File: config.mk
export PLATFORM = asap7
export DESIGN_NAME = button_event_arbiter
export DESIGN_NICKNAME = d
export VERILOG_FILES = /design/src/rtl/button_event_arbiter.sv
export SDC_FILE = /design/constraint.sdc
export NUM_CORES = 1
export LEC_CHECK = 0
export ABC_AREA = 1
export BUFFER_PORTS_ARGS = -buffer_cell BUFx2_ASAP7_75t_R
export CORE_MARGIN = 1
export CORE_UTILIZATION = 45
export CORNER = TC
export CTS_CLUSTER_DIAMETER = 5
export DETAILED_ROUTE_END_ITERATION = 7
export GPL_TIMING_DRIVEN = 0
export MAX_ROUTING_LAYER = M5
export PLACE_DENSITY = 0.66
export SYNTH_ARGS = -nofsm -noshare
export SYNTH_HDL_FRONTEND = slang
export SYNTH_SLANG_ARGS = --single-unit
File: constraint.sdc
# times in ps, capacitances in fF
create_clock -name clk -period 710 [get_ports clk]
set_clock_uncertainty 5 [all_clocks]
set_input_delay 106.5 -clock clk [delete_from_list [all_inputs] [get_ports clk]]
set_output_delay 106.5 -clock clk [all_outputs]
set_load 5 [all_outputs]
File: src/rtl/button_event_arbiter.sv
// button_event_arbiter
//   Merges one-cycle debounced button pulses into an ordered event stream.
//   Each pulse latches a per-button pending bit. A round-robin arbiter moves
//   at most one pending button per cycle into a small FIFO. The consumer
//   drains the FIFO through a valid/ready handshake.
//
// Ports
//   clk        system clock
//   rst        asynchronous active-high reset
//   btn_pulse  [NUM_BTN]  debounced one-cycle pulses, bit i = button i
//   ev_valid   FIFO head holds an event
//   ev_code    [CODE_W]   button index at the FIFO head
//   ev_ready   consumer accepts the head event
//   fifo_full  FIFO holds FIFO_DEPTH entries
//   overflow   sticky flag: a pulse was dropped
//   ovf_clr    synchronous clear of overflow (a same-cycle drop wins)
//
// Optional feature macro: BTN_REPEAT_LOCKOUT_EN
//   When defined, a granted button ignores further pulses for LOCKOUT_CYCLES
//   cycles. Ignored pulses set neither pending nor overflow.
module button_event_arbiter #(
  parameter int NUM_BTN        = 4,
  parameter int CODE_W         = 2,
  parameter int FIFO_DEPTH     = 4,
  parameter int LOCKOUT_CYCLES = 16
) (
  input  logic               clk,
  input  logic               rst,
  input  logic [NUM_BTN-1:0] btn_pulse,
  output logic               ev_valid,
  output logic [CODE_W-1:0]  ev_code,
  input  logic               ev_ready,
  output logic               fifo_full,
  output logic               overflow,
  input  logic               ovf_clr
);
  localparam int AW    = $clog2(FIFO_DEPTH);
  localparam int CNT_W = $clog2(FIFO_DEPTH + 1);
  localparam int LK_W  = $clog2(LOCKOUT_CYCLES + 1);

  if ((2 ** CODE_W) < NUM_BTN) begin : g_bad_code_w
    $error("CODE_W too narrow for NUM_BTN");
  end
  if (LOCKOUT_CYCLES < 1) begin : g_bad_lockout
    $error("LOCKOUT_CYCLES must be at least 1");
  end

  logic [NUM_BTN-1:0] pending_q, pending_d;
  logic [CODE_W-1:0]  rr_ptr_q;
  logic [CODE_W-1:0]  mem_q [FIFO_DEPTH];
  logic [AW-1:0]      wr_ptr_q, rd_ptr_q;
  logic [CNT_W-1:0]   count_q;
  logic               overflow_q;

  logic               found, grant, pop, drop;
  logic [CODE_W-1:0]  gnt_idx;
  logic [NUM_BTN-1:0] locked;

  assign ev_valid  = (count_q != '0);
  assign ev_code   = mem_q[rd_ptr_q];
  assign fifo_full = (count_q == CNT_W'(FIFO_DEPTH));
  assign overflow  = overflow_q;
  assign pop       = ev_valid & ev_ready;

  // Round-robin scan starting at rr_ptr. It uses only registered state, so
  // a pop in this cycle cannot free a slot for a grant in this same cycle.
  always_comb begin
    found   = 1'b0;
    gnt_idx = '0;
    for (int k = 0; k < NUM_BTN; k++) begin
      int idx;
      idx = int'(rr_ptr_q) + k;
      if (idx >= NUM_BTN) idx = idx - NUM_BTN;
      if (!found && pending_q[idx]) begin
        found   = 1'b1;
        gnt_idx = CODE_W'(idx);
      end
    end
    grant = found && !fifo_full;
  end

`ifdef BTN_REPEAT_LOCKOUT_EN
  logic [LK_W-1:0] lock_q [NUM_BTN];

  always_ff @(posedge clk or posedge rst) begin
    if (rst) begin
      for (int i = 0; i < NUM_BTN; i++) lock_q[i] <= '0;
    end else begin
      for (int i = 0; i < NUM_BTN; i++) begin
        if (grant && gnt_idx == CODE_W'(i)) lock_q[i] <= LK_W'(LOCKOUT_CYCLES);
        else if (lock_q[i] != '0)           lock_q[i] <= lock_q[i] - 1'b1;
      end
    end
  end

  always_comb begin
    for (int i = 0; i < NUM_BTN; i++) locked[i] = (lock_q[i] != '0);
  end
`else
  assign locked = '0;
`endif

  // Pending update. Clear the granted bit first, then apply new pulses, so
  // that a pulse on the button being granted re-arms it without a drop.
  always_comb begin
    pending_d = pending_q;
    drop      = 1'b0;
    if (grant) pending_d[gnt_idx] = 1'b0;
    for (int i = 0; i < NUM_BTN; i++) begin
      if (btn_pulse[i] && !locked[i]) begin
        if (pending_q[i] && !(grant && gnt_idx == CODE_W'(i))) drop = 1'b1;
        pending_d[i] = 1'b1;
      end
    end
  end

  always_ff @(posedge clk or posedge rst) begin
    if (rst) begin
      pending_q  <= '0;
      rr_ptr_q   <= '0;
      wr_ptr_q   <= '0;
      rd_ptr_q   <= '0;
      count_q    <= '0;
      overflow_q <= 1'b0;
      for (int j = 0; j < FIFO_DEPTH; j++) mem_q[j] <= '0;
    end else begin
      pending_q <= pending_d;
      if (drop)         overflow_q <= 1'b1;
      else if (ovf_clr) overflow_q <= 1'b0;
      if (grant) begin
        mem_q[wr_ptr_q] <= gnt_idx;
        wr_ptr_q        <= wr_ptr_q + 1'b1;
        rr_ptr_q        <= (int'(gnt_idx) == NUM_BTN - 1) ? '0 : gnt_idx + 1'b1;
      end
      if (pop) rd_ptr_q <= rd_ptr_q + 1'b1;
      case ({grant, pop})
        2'b10:   count_q <= count_q + 1'b1;
        2'b01:   count_q <= count_q - 1'b1;
        default: count_q <= count_q;
      endcase
    end
  end
endmodule

# After elaboration in Yosys (flattened, before gate mapping)
# Cells that the tools add are included.
word_totals:
  elab_cells: 129
  input_bits: 8
  regBits: 22
classes:
  bitwise: 5
  mux: 49
  eq_ne: 7
  addsub: 12
  reduce_logical: 30
  order_cmp: 13
op_table:
  columns: ["operator", "count"]
  rows:
  - ["less-than comparator 32 x 4 -> 1 bit (second input constant)", 4]
  - ["2-to-1 mux 32 bit", 4]
  - ["2-to-1 mux 1 bit", 27]
  - ["2-to-1 mux 2 bit", 8]
  - ["greater-or-equal comparator 3 bit (second input constant)", 5]
  - ["logical AND 1 bit", 14]
  - ["nonzero test 2 bit", 6]
  - ["subtractor 3 x 3 -> 4 bit (second input constant)", 3]
  - ["binary-select mux 1 bit (select 2 bit)", 4]
  - ["bitwise mux 8 bit", 1]
  - ["logical NOT 1 bit", 8]
  - ["adder 2 x 1 -> 2 bit (second input constant)", 3]
  - ["adder 2 x 2 -> 3 bit (second input constant)", 2]
  - ["equality test 2 x 1 -> 1 bit (second input constant)", 3]
  - ["equality test 2 bit (second input constant)", 3]
  - ["inverter 2 -> 3 bit", 2]
  - ["one-hot mux 3 bit (2 select lines)", 1]
  - ["AND 4 bit", 1]
  - ["binary-select mux 2 bit (select 2 bit)", 1]
  - ["demux 2 bit (select 2 bit)", 1]
  - ["2-to-1 mux 4 bit", 1]
  - ["inverter 4 bit", 1]
  - ["subtractor 2 x 3 -> 4 bit (second input constant)", 1]
  - ["adder 2 x 1 -> 3 bit (second input constant)", 1]
  - ["11 further kinds", 11]

# Longest topological paths before layout
# Gate-level depths: netlist of the first run.
logic_depth:
  depth_word: 28
  ltp_mapped: 12

# Worst setup path before layout of the first run
# Ideal clock, no wire load.
synth_timing:
  path_type: "reg-to-reg"
  startpoint: "reg rr_ptr_q[0]"
  endpoint: "reg overflow_q (netlist: overflow)"
  required_time_ps: 683.7
  t_arrival_ps: 290.2
  setup_slack_ps: 393.5
  n_path_buf: 1
  stages_incl_launch_ff: 13
  setup_time_ps: 21.3
  path_cell_list: "DFFASRHQNx1 -> BUFx6f -> NAND2x1 -> NAND3x1 -> NAND2x2 -> INVx2 -> NAND2x1 -> NOR2x1 -> NOR2x2 -> INVx3 -> AOI21x1 -> AOI21x1 -> NAND2x2"
synth_between:
  elab_chain_cells: 28
  word_cells_on_any_way: 68
  cone_classes: "add/sub: 7; order compare: 4; eq/ne: 3; mux: 33; reduce/logical: 21"
synth_lines:
  columns: ["item", "line", "rtl"]
  rows:
  - ["start, declared", "49", "logic [CODE_W-1:0] rr_ptr_q;"]
  - ["start signal, assigned", "133", "rr_ptr_q <= (int'(gnt_idx) == NUM_BTN - 1) ? '0 : gnt_idx + 1'b1;"]
  - ["parallel branches: the longest is 26 deep, another holds subtractor 3 x 3 -> 4 bit", null, null]
  - ["2-to-1 mux 1 bit (*)", "110", "if (btn_pulse[i] && !locked[i]) begin"]
  - ["2-to-1 mux 1 bit or nonzero test 2 bit (tied branches)", null, null]
  - ["end signal, assigned", "124", "overflow_q <= 1'b0;"]
  - ["end signal, assigned", "128", "if (drop) overflow_q <= 1'b1;"]
  - ["end signal, assigned", "129", "else if (ovf_clr) overflow_q <= 1'b0;"]
  - ["end, declared", "53", "logic overflow_q;"]
# Every way passes the cells marked *. The select of a mux whose other input is x is not followed.
# A chain may end at the register's enable or synchronous reset.

# Worst setup path in the final report of the first run
layout_timing:
  startpoint: "reg rd_ptr_q[1]"
  endpoint: "out ev_code[1]"
layout_between:
  elab_chain_cells: 4
layout_lines:
  columns: ["item", "line", "rtl"]
  rows:
  - ["start, declared", "51", "logic [AW-1:0] wr_ptr_q, rd_ptr_q;"]
  - ["start signal, assigned", "135", "if (pop) rd_ptr_q <= rd_ptr_q + 1'b1;"]
  - ["inverter 2 -> 3 bit (implied by the code)", "60", "assign ev_code = mem_q[rd_ptr_q];"]
  - ["binary-select mux 2 bit (select 2 bit)", "60", null]
  - ["2-to-1 mux 2 bit (implied by the code) (2 in series)", "60", null]
  - ["end, declared", "31", "output logic [CODE_W-1:0] ev_code,"]
# No other way between the ends. The select of a mux whose other input is x is not followed.

==> run_results.csv, run 1 <==
group,metric,value,unit
status,outcome,"finished clean",
setup_path,crit_start,"rd_ptr_q[1]",
yosys,ys.flop_type,"DFFASRHQNx1_ASAP7_75t_R",
yosys,avgSynthCellArea,0.1345,sq um
setup_path,reg2reg_slack,369,ps
placed_design,gp_congestion,0.5603,
yosys,synth_warnings,1,
clocking,cts_made_buffers,3,
timing,rsz0062_at_grt,"false",
layout,insertedDiodeCount,0,
floorplanning,floorplan.initialDensity,0.4742,
global_route,global_route_wire_length_before_repair,597,microns
timing,setup_viol,0,
timing,achievable_clock_frequency,2.790,GHz
setup_path,crit_reg_reg_startpoint,"rr_ptr_q[0]",
layout,area_growth,16.22,%
pwr,switchingPower,153.9,uW
yosys,postSynth.asyncResetShare,1.000,
timing,tightestPinTransition,190.3,ps
yosys,netlist.area_leader.share,0.3712,
placed_design,dpl.cell_count,250,
route,drt-initial-drc-count,22,
floorplanning,die_x,9.066,microns
hold_path,hold_path_class,"in -> reg",
yosys,cell_types_occupying_the_most_area_after_synthesis,"DFFASRHQNx1_ASAP7_75t_R, NAND2x1_ASAP7_75t_R, NOR2x1_ASAP7_75t_R",
clocking,post_cts_resize_count,0,
global_route,vias_in_the_first_global_route,1371,
timing,min_period_over_period,0.5048,
pwr,irDropWorstVdd,2.005,mV
setup_path,timing.critical_path.mode_cell,"AO21x1_ASAP7_75t_R",
layout,mostFrequentLayoutCell,"NAND2x1_ASAP7_75t_R",
placed_design,dp_hpwl,285.9,microns
placed_design,io_buffer_count,12,
route,detail_route.wirelength,352,microns
floorplanning,rows,25,
layout,drive_gt1_frac,0.2157,
route,route.antenna.remaining_nets,0,
flow_run,maxCapViolCount,0,
layout,most_used_cells_in_the_layout_excluding_fill_and_tap_cells,"NAND2x1_ASAP7_75t_R, NOR2x1_ASAP7_75t_R, DFFASRHQNx1_ASAP7_75t_R, TIEHIx1_ASAP7_75t_R, AO21x1_ASAP7_75t_R",
setup_path,path_buf_inv,2,
yosys,syn-instance-count,167,
global_route,largest_net_degree_at_the_start_of_global_routing,23,
yosys,synth_cell_types,25,
timing,final_max_slew_viol_count,0,
timing,setup_total_negative_slack,0,ps
setup_path,arrival,247,ps
pwr,netSwitchingFraction,0.4923,
route,dr.pass1.iters,2,
timing,period_minus_slack,358.4,ps
pwr,seq_power_share,0.265,
layout,net_total_in_the_final_layout,213,
setup_path,path_cells,"INVx1 > AO21x1 > AO21x1 > NAND2x1 > BUFx2",
setup_path,worst-endpoint-required,599,ps
pwr,finalPower,312.7,uW
layout,post_layout_nonfiller_instances,254,
clocking,path_clk_slew,38,ps
clocking,clock_tree_from_tritoncts,"done",
setup_path,number_of_cells_on_the_critical_path,5,
setup_path,critical_path.max_fanout,5,
route,drt-wirelength-per-cell,1.386,microns
yosys,syn-cell-area,22.47,sq um
setup_path,timing.rr.end,"overflow",
floorplanning,core_area,47.39,sq um
setup_path,endpoint_kind,"primary output",
setup_path,timing.setup.critical_path_class,"reg -> out",
setup_path,worstSetupStartpointType,"flop",
timing,timing.final.hold_violations,0,
setup_path,critPathMaxStageDelay,78,ps
pwr,internal_pwr_total,158.8,uW
pwr,comb_power_share,0.671,
pwr,power_density,11980,nW/um^2
route,routed_via_density,5.701,
yosys,yosysTopAreaCell,"DFFASRHQNx1_ASAP7_75t_R",
floorplanning,chipHeight,9.066,microns
setup_path,crit_path_end,"ev_code[1]",
floorplanning,floorplan.die_area,82.19,sq um
route,route.detailed.drc,0,
clocking,ctsHtreeMaxLevel,1,
route,route.vias.total,1448,
yosys,synth-seq-cells,22,
pwr,power_leakage,15.86,nW
setup_path,r2r.worst_path.cells,11,
clocking,clock_latency,48,ps
floorplanning,io-pin-count,13,
timing,worst_slew_margin_rel,0.4053,
setup_path,critical-path-slowest-cell,"DFFASRHQNx1_ASAP7_75t_R",
global_route,overflow,0,
yosys,synth.yosys.seq_area_share,0.3712,
layout,n_fill_cell,251,
clocking,clock_sink_count,22,
clocking,root_buffer,"BUFx2_ASAP7_75t_R",
pwr,power.clock.fraction,0.065,
global_route,track_usage,0.07448,
clocking,ctsLongestPathBuffers,2,
clocking,post-cts-setup-buffers,0,
setup_path,critPathTopFamily,"flip-flops",
clocking,cts_hold_repair_buffers,0,
-- power by group through the flow --
| stage | sequential [mW] | combinational, mW | clock (mW) |
|---|---|---|---|
| detailed placement | 0.0841 | 0.210 | 0 |
| floorplan | 0.0810 | 0.190 | 0 |
| CTS | 0.0828 | 0.211 | 0.0206 |
| global placement | 0.0836 | 0.208 | 0 |
| global route | 0.0840 | 0.220 | 0.0214 |
| finish | 0.0827 | 0.210 | 0.0202 |
-- registers in the layout, summed over array words and instances (netlist names) --
| name | cells |
|---|---|
| pending_q | 4 |
| wr_ptr_q | 2 |
| overflow | 1 |
| rr_ptr_q | 2 |
| count_q | 3 |
| rd_ptr_q | 2 |
| mem_q | 8 |
-- metrics by stage --
stage	setup slack [ps]	hold WS, ps	area (sq um)	utilization
5_1_grt	341.3	63.72	26.11	0.5511
4_1_cts	351.4	64.40	26.11	0.5511
3_3_place_gp	374.6	66.50	25.72	0.5428
6_report	351.6	65.36	26.11	0.5511
3_5_place_dp	370.0	68.30	25.72	0.5428
2_1_floorplan	393.5	63.65	23.39	-
-- synth_stat cells (4+ instances only) --
cell type	instances
DFFASRHQNx1_ASAP7_75t_R	22
AND3x1_ASAP7_75t_R	4
NAND2x1_ASAP7_75t_R	28
AO21x1_ASAP7_75t_R	21
AOI21x1_ASAP7_75t_R	6
XOR2x2_ASAP7_75t_R	8
NAND3x1_ASAP7_75t_R	4
AND2x2_ASAP7_75t_R	4
NOR2x1_ASAP7_75t_R	22
INVx1_ASAP7_75t_R	15
OAI21x1_ASAP7_75t_R	10
-- worst register-to-register path, stage by stage (launching register included) --
cell	delay [ps]
DFFASRHQNx1_ASAP7_75t_R	75
INVx2_ASAP7_75t_R	31
NAND2x1_ASAP7_75t_R	27
NAND3x1_ASAP7_75t_R	36
NAND2x2_ASAP7_75t_R	19
INVx2_ASAP7_75t_R	14
AOI21x1_ASAP7_75t_R	24
OAI21x1_ASAP7_75t_R	35
INVx2_ASAP7_75t_R	15
NAND2x1_ASAP7_75t_R	17
AOI21x1_ASAP7_75t_R	18
NAND2x2_ASAP7_75t_R	14
-- kinds of logic (layout without fill, tap and decap cells) --
logic type | after synthesis | count (layout) | share of synthesized area
AOI/OAI and AO/OA | 41 | 41 | 0.1901
DFF | 22 | 22 | 0.3712
xor gates and xnor gates | 9 | 9 | 0.06424
other | 1 | 22 | 0.001947
and+or+nand+nor | 73 | 73 | 0.3219
buffers and inverters | 21 | 37 | 0.05062
-- area by class of cell --
type	instances	area, sq um	area share
Tap cell	50	1.458	0.05583
Timing Repair Buffer	12	0.8748	0.03350
Sequential cell	22	8.340	0.3194
Tie cell	22	0.9623	0.03685
Multi-Input combinational cell	123	12.95	0.4958
Clock buffer	4	0.3937	0.01508
Buffer	2	0.2333	0.008934
Inverter	19	0.9040	0.03462
-- metal layers --
metal  vias up  global-route usage  wire length (microns)  share of wire
M7           -                   -                      0              0
M6           0                   -                      0              0
M5           0            0.005411                      3         0.0085
M4           7             0.01861                     19          0.054
M3          50              0.1237                    185           0.53
M2         806              0.1275                    145           0.41
M1         585                   -                      -              -
-- how the worst min path moves through the flow --
stage / startpoint / end / slack [ps] / depth (start not counted)
after floorplan: count_q[1] / count_q[1] / 64 / 1
after global routing: btn_pulse[1] / pending_q[1] / 64 / 3
after detailed placement: pending_q[2] / pending_q[2] / 68 / 1
after CTS: btn_pulse[1] / pending_q[1] / 64 / 3
final: btn_pulse[1] / pending_q[1] / 65 / 3
after global placement: count_q[1] / count_q[1] / 67 / 1
Power figures use the tool's default switching activity.
==> inputs of run 2 (changes only) <==
Settings changed: PLACE_DENSITY 0.66 to 0.68.
Clock period 710 ps to 313 ps, I/O delays scaled along.
==> run 2 against run 1 <==
Compared with the run above: combinational power grew to 2.7 times the previous value; largest cell class unchanged; the flow now finishes with violations (setup timing); hold slack got worse by 60 ps; sequential power rose by 130%; highest routed layer unchanged; critical endpoint is now overflow; core utilization increased by 3.8 points.
==> run_results.csv, run 2 (synthesis results as in run 1) <==
group,metric,value,unit
global_route,global_route_wire_length_before_repair,638,microns
timing,achievable_clock_frequency,2.998,GHz
floorplanning,die_x,9.066,microns
placed_design,gp_congestion,0.5800,
layout,largestRegisters,"mem_q (8), pending_q (4), count_q (3)",
route,routed_via_density,5.483,
global_route,overflow,0,
setup_path,timing.critical_path.mode_cell,"AOI21x1_ASAP7_75t_R",
layout,largest_register_ff_count,8,
route,route.vias.total,1464,
route,route.detailed.drc,0,
clocking,clock_sink_count,22,
setup_path,timing.rr.end,"overflow",
layout,regArea,8.340,sq um
layout,registers.top_by_ff_count,"mem_q",
floorplanning,core_area,47.39,sq um
floorplanning,rows,25,
setup_path,arrival,363,ps
layout,post_layout_nonfiller_instances,267,
global_route,grt_use_m2,0.1369,
floorplanning,floorplan.initialDensity,0.4742,
clocking,ctsHtreeMaxLevel,1,
setup_path,reg2reg_slack,-21,ps
route,dr.pass1.iters,3,
global_route,largest_net_degree_at_the_start_of_global_routing,23,
setup_path,crit_reg_reg_startpoint,"rr_ptr_q[0]",
timing,final_max_slew_viol_count,0,
layout,most_used_cells_in_the_layout_excluding_fill_and_tap_cells,"NOR2x1_ASAP7_75t_R, DFFASRHQNx1_ASAP7_75t_R, TIEHIx1_ASAP7_75t_R",
route,drt-wirelength-per-cell,1.382,microns
global_route,grtUsagem3,0.1301,
clocking,ctsLongestPathBuffers,2,
pwr,irDropWorstVdd,5.484,mV
layout,area_growth,24.33,%
layout,insertedDiodeCount,0,
status,outcome,"finished with violations",
setup_path,endpoint_kind,"flop",
placed_design,io_buffer_count,12,
setup_path,crit_start,"rr_ptr_q[0]",
setup_path,critPathMaxStageDelay,78,ps
timing,tightestPinTransition,187.8,ps
flow_run,maxCapViolCount,0,
layout,drive_gt1_frac,0.2995,
setup_path,crit_path_end,"overflow",
global_route,gr-usage-m4,0.01913,
placed_design,dpl.cell_count,250,
layout,n_fill_cell,260,
clocking,cts_made_buffers,3,
timing,period_minus_slack,333.5,ps
placed_design,detailed_place.area,25.89,sq um
layout,post_route_design_area,27.94,sq um
setup_path,r2r.worst_path.cells,12,
setup_path,worst-endpoint-required,343,ps
timing,timing.final.hold_violations,0,
floorplanning,io-pin-count,13,
pwr,power_density,28460,nW/um^2
placed_design,pre_cts_ws,-25.93,ps
layout,net_total_in_the_final_layout,227,
setup_path,worstSetupStartpointType,"flop",
global_route,track_usage,0.07928,
pwr,power_leakage,18.37,nW
route,drt-initial-drc-count,23,
setup_path,critical_path.max_fanout,6,
clocking,clock_tree_from_tritoncts,"done",
pwr,finalPower,795.1,uW
floorplanning,floorplan.die_area,82.19,sq um
clocking,root_buffer,"BUFx2_ASAP7_75t_R",
timing,post-route-worst-setup-slack,-20.53,ps
setup_path,path_cells,"BUFx6f > BUFx6f > AND2x2 > OAI21x1 > AOI21x1 > NAND2x1 > NOR2x1 > NOR2x2 > INVx3 > AOI21x1 > AOI21x1 > NAND2x2",
timing,min_period_over_period,1.066,
status,failed_checks,"setup timing",
global_route,vias_in_the_first_global_route,1463,
route,route.antenna.remaining_nets,0,
setup_path,timing.setup.critical_path_class,"reg -> reg",
timing,rsz0062_at_grt,"true",
clocking,clock_latency,47,ps
timing,whs,5.586,ps
hold_path,hold_path_class,"in -> reg",
setup_path,critical-path-slowest-cell,"DFFASRHQNx1_ASAP7_75t_R",
timing,setup_viol,14,
placed_design,dp_hpwl,287,microns
global_route,busiest_layer,"M2",
layout,multi_input_comb_area,13.41,sq um
floorplanning,chipHeight,9.066,microns
clocking,path_clk_slew,35,ps
route,detail_route.wirelength,369,microns
timing,worst_slew_margin_rel,0.4130,
run 2: cell count changes in the layout (fill, tap and decap cells not counted), sizes merged:
cell,change
BUF,+13
run 2: layer usage:
| metal | share of wire | routed length, microns | vias to the layer above |
|---|---|---|---|
| M7 | 0 | 0 | - |
| M2 | 0.41 | 151 | 807 |
| M5 | 0.014 | 5 | 0 |
| M4 | 0.049 | 18 | 5 |
| M3 | 0.53 | 194 | 40 |
| M1 | - | - | 612 |
| M6 | 0 | 0 | 0 |
run 2: how the worst min path moves through the flow:
stage,from,slack [ps],cells past startpoint,end
floorplan,btn_pulse[1],46,2,pending_q[1]
global placement,btn_pulse[1],64,3,pending_q[1]
detailed placement,btn_pulse[1],65,3,pending_q[1]
CTS,btn_pulse[1],5,3,pending_q[1]
global route,btn_pulse[1],5,3,pending_q[1]
finish,btn_pulse[1],6,3,pending_q[1]
run 2: critical path, delay by kind of cell, from the launching register on:
kind	cells	cell delay, ps
AO/OA/AOI/OAI	4	66
flip-flops	1	78
AND/OR/NAND/NOR	5	96
buffers and inverters	3	72
run 2: power breakdown:
part	internal [mW]	switching, mW	leakage, nW	total (mW)
clock network	0.0101	0.0242	0.205	0.0342
logic	0.263	0.308	14.2	0.571
registers	0.144	0.0459	3.95	0.190
run 2: final cells by class:
type                    instances  area share
inverters                      19     0.03288
repair buffers                 26     0.08351
multi-input cells             123      0.4802
plain buffers                   2     0.01044
clock buffers                   3    0.007829
tie cells                      22     0.03445
well taps                      50     0.05219
flip-flops and latches         22      0.2985
run 2: per-stage QoR:
| stage | setup TNS (ps) | utilization |
|---|---|---|
| after CTS | -160.9 | 0.5760 |
| after global placement | -38.12 | 0.5465 |
| after detailed placement | -63.13 | 0.5465 |
| after floorplan | -2.522 | - |
| after global routing | -326.2 | 0.5895 |
| final | -129.0 | 0.5895 |
run 2: timing repair:
item,4_1_cts,5_1_grt
endpoints found under the setup margin,13,16
gates resized for setup,7,6
hold buffers,0,0
setup buffers,10,4
pin swaps,6,11
==> inputs of run 3 (changes only) <==
Settings changed: GPL_TIMING_DRIVEN 0 to default, SKIP_CTS_REPAIR_TIMING from default to 1.
==> run 3 against run 2 <==
Compared with the run above: the flow still finishes with violations (setup timing); die area is the same; sequential cell count is the same; first-iteration DRC count decreased by 52%; global-route usage shrank 0.065 points; sequential power barely moved; clock-buffer cell count unchanged.
==> run_results.csv, run 3 (synthesis results as in run 1) <==
group,metric,value,unit
status,outcome,"finished with violations",
status,failed_checks,"setup timing",
setup_path,critical_path.max_fanout,6,
setup_path,critPathMaxStageDelay,79,ps
pwr,power_leakage,21.76,nW
hold_path,min_from,"btn_pulse[1]",
hold_path,min_path_cells,3,
timing,worst_slew_margin_rel,0.4150,
clocking,clock_sink_count,22,
setup_path,critical-path-slowest-cell,"DFFASRHQNx1_ASAP7_75t_R",
clocking,clock_latency,49,ps
hold_path,holdPathEnd,"pending_q[1]",
global_route,track_usage,0.07863,
layout,largest_register_ff_count,8,
layout,largestRegisters,"mem_q (8), pending_q (4), count_q (3)",
clocking,path_clk_slew,39,ps
setup_path,path_cells,"BUFx3 > NAND2x2 > BUFx3 > NAND2x2 > NAND2x1 > NOR2x1 > NAND2x1 > OAI21x1 > NOR2x2 > INVx3 > AOI21x1 > AOI21x1 > NAND2x2",
pwr,irDropWorstVdd,5.445,mV
placed_design,detailed_place.area,27.67,sq um
layout,n_fill_cell,252,
setup_path,worst-endpoint-required,345,ps
floorplanning,io-pin-count,13,
timing,whs,3.899,ps
floorplanning,floorplan.die_area,82.19,sq um
route,drt-initial-drc-count,11,
clocking,ctsLongestPathBuffers,2,
placed_design,dp_hpwl,311.1,microns
global_route,largest_net_degree_at_the_start_of_global_routing,23,
floorplanning,rows,25,
placed_design,gp_congestion,0.5653,
setup_path,timing.setup.critical_path_class,"reg -> reg",
setup_path,timing.critical_path.mode_cell,"NAND2x2_ASAP7_75t_R",
clocking,clock_tree_from_tritoncts,"done",
layout,post_layout_nonfiller_instances,284,
global_route,global_route_wire_length_before_repair,614,microns
timing,period_minus_slack,332.1,ps
layout,most_used_cells_in_the_layout_excluding_fill_and_tap_cells,"BUFx3_ASAP7_75t_R, DFFASRHQNx1_ASAP7_75t_R, TIEHIx1_ASAP7_75t_R",
placed_design,io_buffer_count,12,
route,detail_route.wirelength,400,microns
timing,post-route-worst-setup-slack,-19.07,ps
layout,area_growth,34.59,%
route,routed_via_density,5.563,
clocking,cts_made_buffers,3,
floorplanning,core_area,47.39,sq um
setup_path,reg2reg_slack,-19,ps
clocking,ctsHtreeMaxLevel,1,
route,route.vias.total,1580,
pwr,finalPower,863.9,uW
layout,registers.top_by_ff_count,"mem_q",
layout,net_total_in_the_final_layout,243,
floorplanning,die_x,9.066,microns
hold_path,hold_path_class,"in -> reg",
setup_path,crit_reg_reg_startpoint,"rr_ptr_q[0]",
setup_path,arrival,364,ps
timing,timing.final.hold_violations,0,
route,dr.pass1.iters,2,
floorplanning,floorplan.initialDensity,0.4742,
pwr,power_density,28570,nW/um^2
layout,insertedDiodeCount,0,
clocking,root_buffer,"BUFx2_ASAP7_75t_R",
setup_path,timing.rr.end,"overflow",
global_route,overflow,0,
placed_design,dpl.cell_count,269,
timing,achievable_clock_frequency,3.011,GHz
timing,setup_total_negative_slack,-119.6,ps
timing,final_max_slew_viol_count,0,
route,route.antenna.remaining_nets,0,
setup_path,worstSetupStartpointType,"flop",
route,drt-wirelength-per-cell,1.408,microns
timing,rsz0062_at_grt,"true",
route,route.detailed.drc,0,
flow_run,maxCapViolCount,0,
timing,tightestPinTransition,187.2,ps
floorplanning,chipHeight,9.066,microns
timing,setup_viol,11,
layout,post_route_design_area,30.24,sq um
setup_path,r2r.worst_path.cells,13,
setup_path,endpoint_kind,"flop",
timing,min_period_over_period,1.061,
global_route,vias_in_the_first_global_route,1420,
layout,mostFrequentLayoutCell,"BUFx3_ASAP7_75t_R",
layout,drive_gt1_frac,0.3889,
[run 3: through the flow]
step | utilization | setup WS [ps]
2_1_floorplan | - | -2.522
3_3_place_gp | 0.5840 | -10.11
3_5_place_dp | 0.5840 | -16.93
4_1_cts | 0.5902 | -19.12
5_1_grt | 0.6382 | -29.60
6_report | 0.6382 | -19.07
[run 3: worst max-delay path: cells and delay by family, from the launching register on]
family                 cells  cell delay, ps
AOI/OAI and AO/OA          3              46
buffers and inverters      3              76
and+or+nand+nor            7             110
DFF                        1              79
[run 3: area by class of cell]
| cell class | instances | area, sq um | area share |
|---|---|---|---|
| clock buffer | 3 | 0.2187 | 0.007232 |
| clock inverter | 1 | 0.07290 | 0.002411 |
| inverter | 19 | 0.9040 | 0.02989 |
| multi-input combinational | 123 | 14.20 | 0.4696 |
| sequential | 22 | 8.340 | 0.2758 |
| tap | 50 | 1.458 | 0.04822 |
| tie | 22 | 0.9623 | 0.03182 |
| timing repair buffer | 44 | 4.082 | 0.1350 |
[run 3: metal layers]
layer	routed length (microns)	GRT usage
M3	210	0.1245
M5	8	0.01569
M7	0	-
M2	160	0.1388
M6	0	-
M4	21	0.01344
[run 3: how the worst max path moves through the flow]
stage,start,end,slack [ps],depth (start not counted)
floorplan,rr_ptr_q[0],overflow,-3,12
global placement,rr_ptr_q[0],overflow,-10,11
detailed placement,rr_ptr_q[0],overflow,-17,11
CTS,rr_ptr_q[0],overflow,-19,11
global route,rr_ptr_q[0],overflow,-30,13
finish,rr_ptr_q[0],overflow,-19,13
[run 3: where the power goes]
part / switching [mW] / internal, mW
logic: 0.333 / 0.303
registers: 0.0454 / 0.144
clock network: 0.0269 / 0.0113
total: 0.406 / 0.458
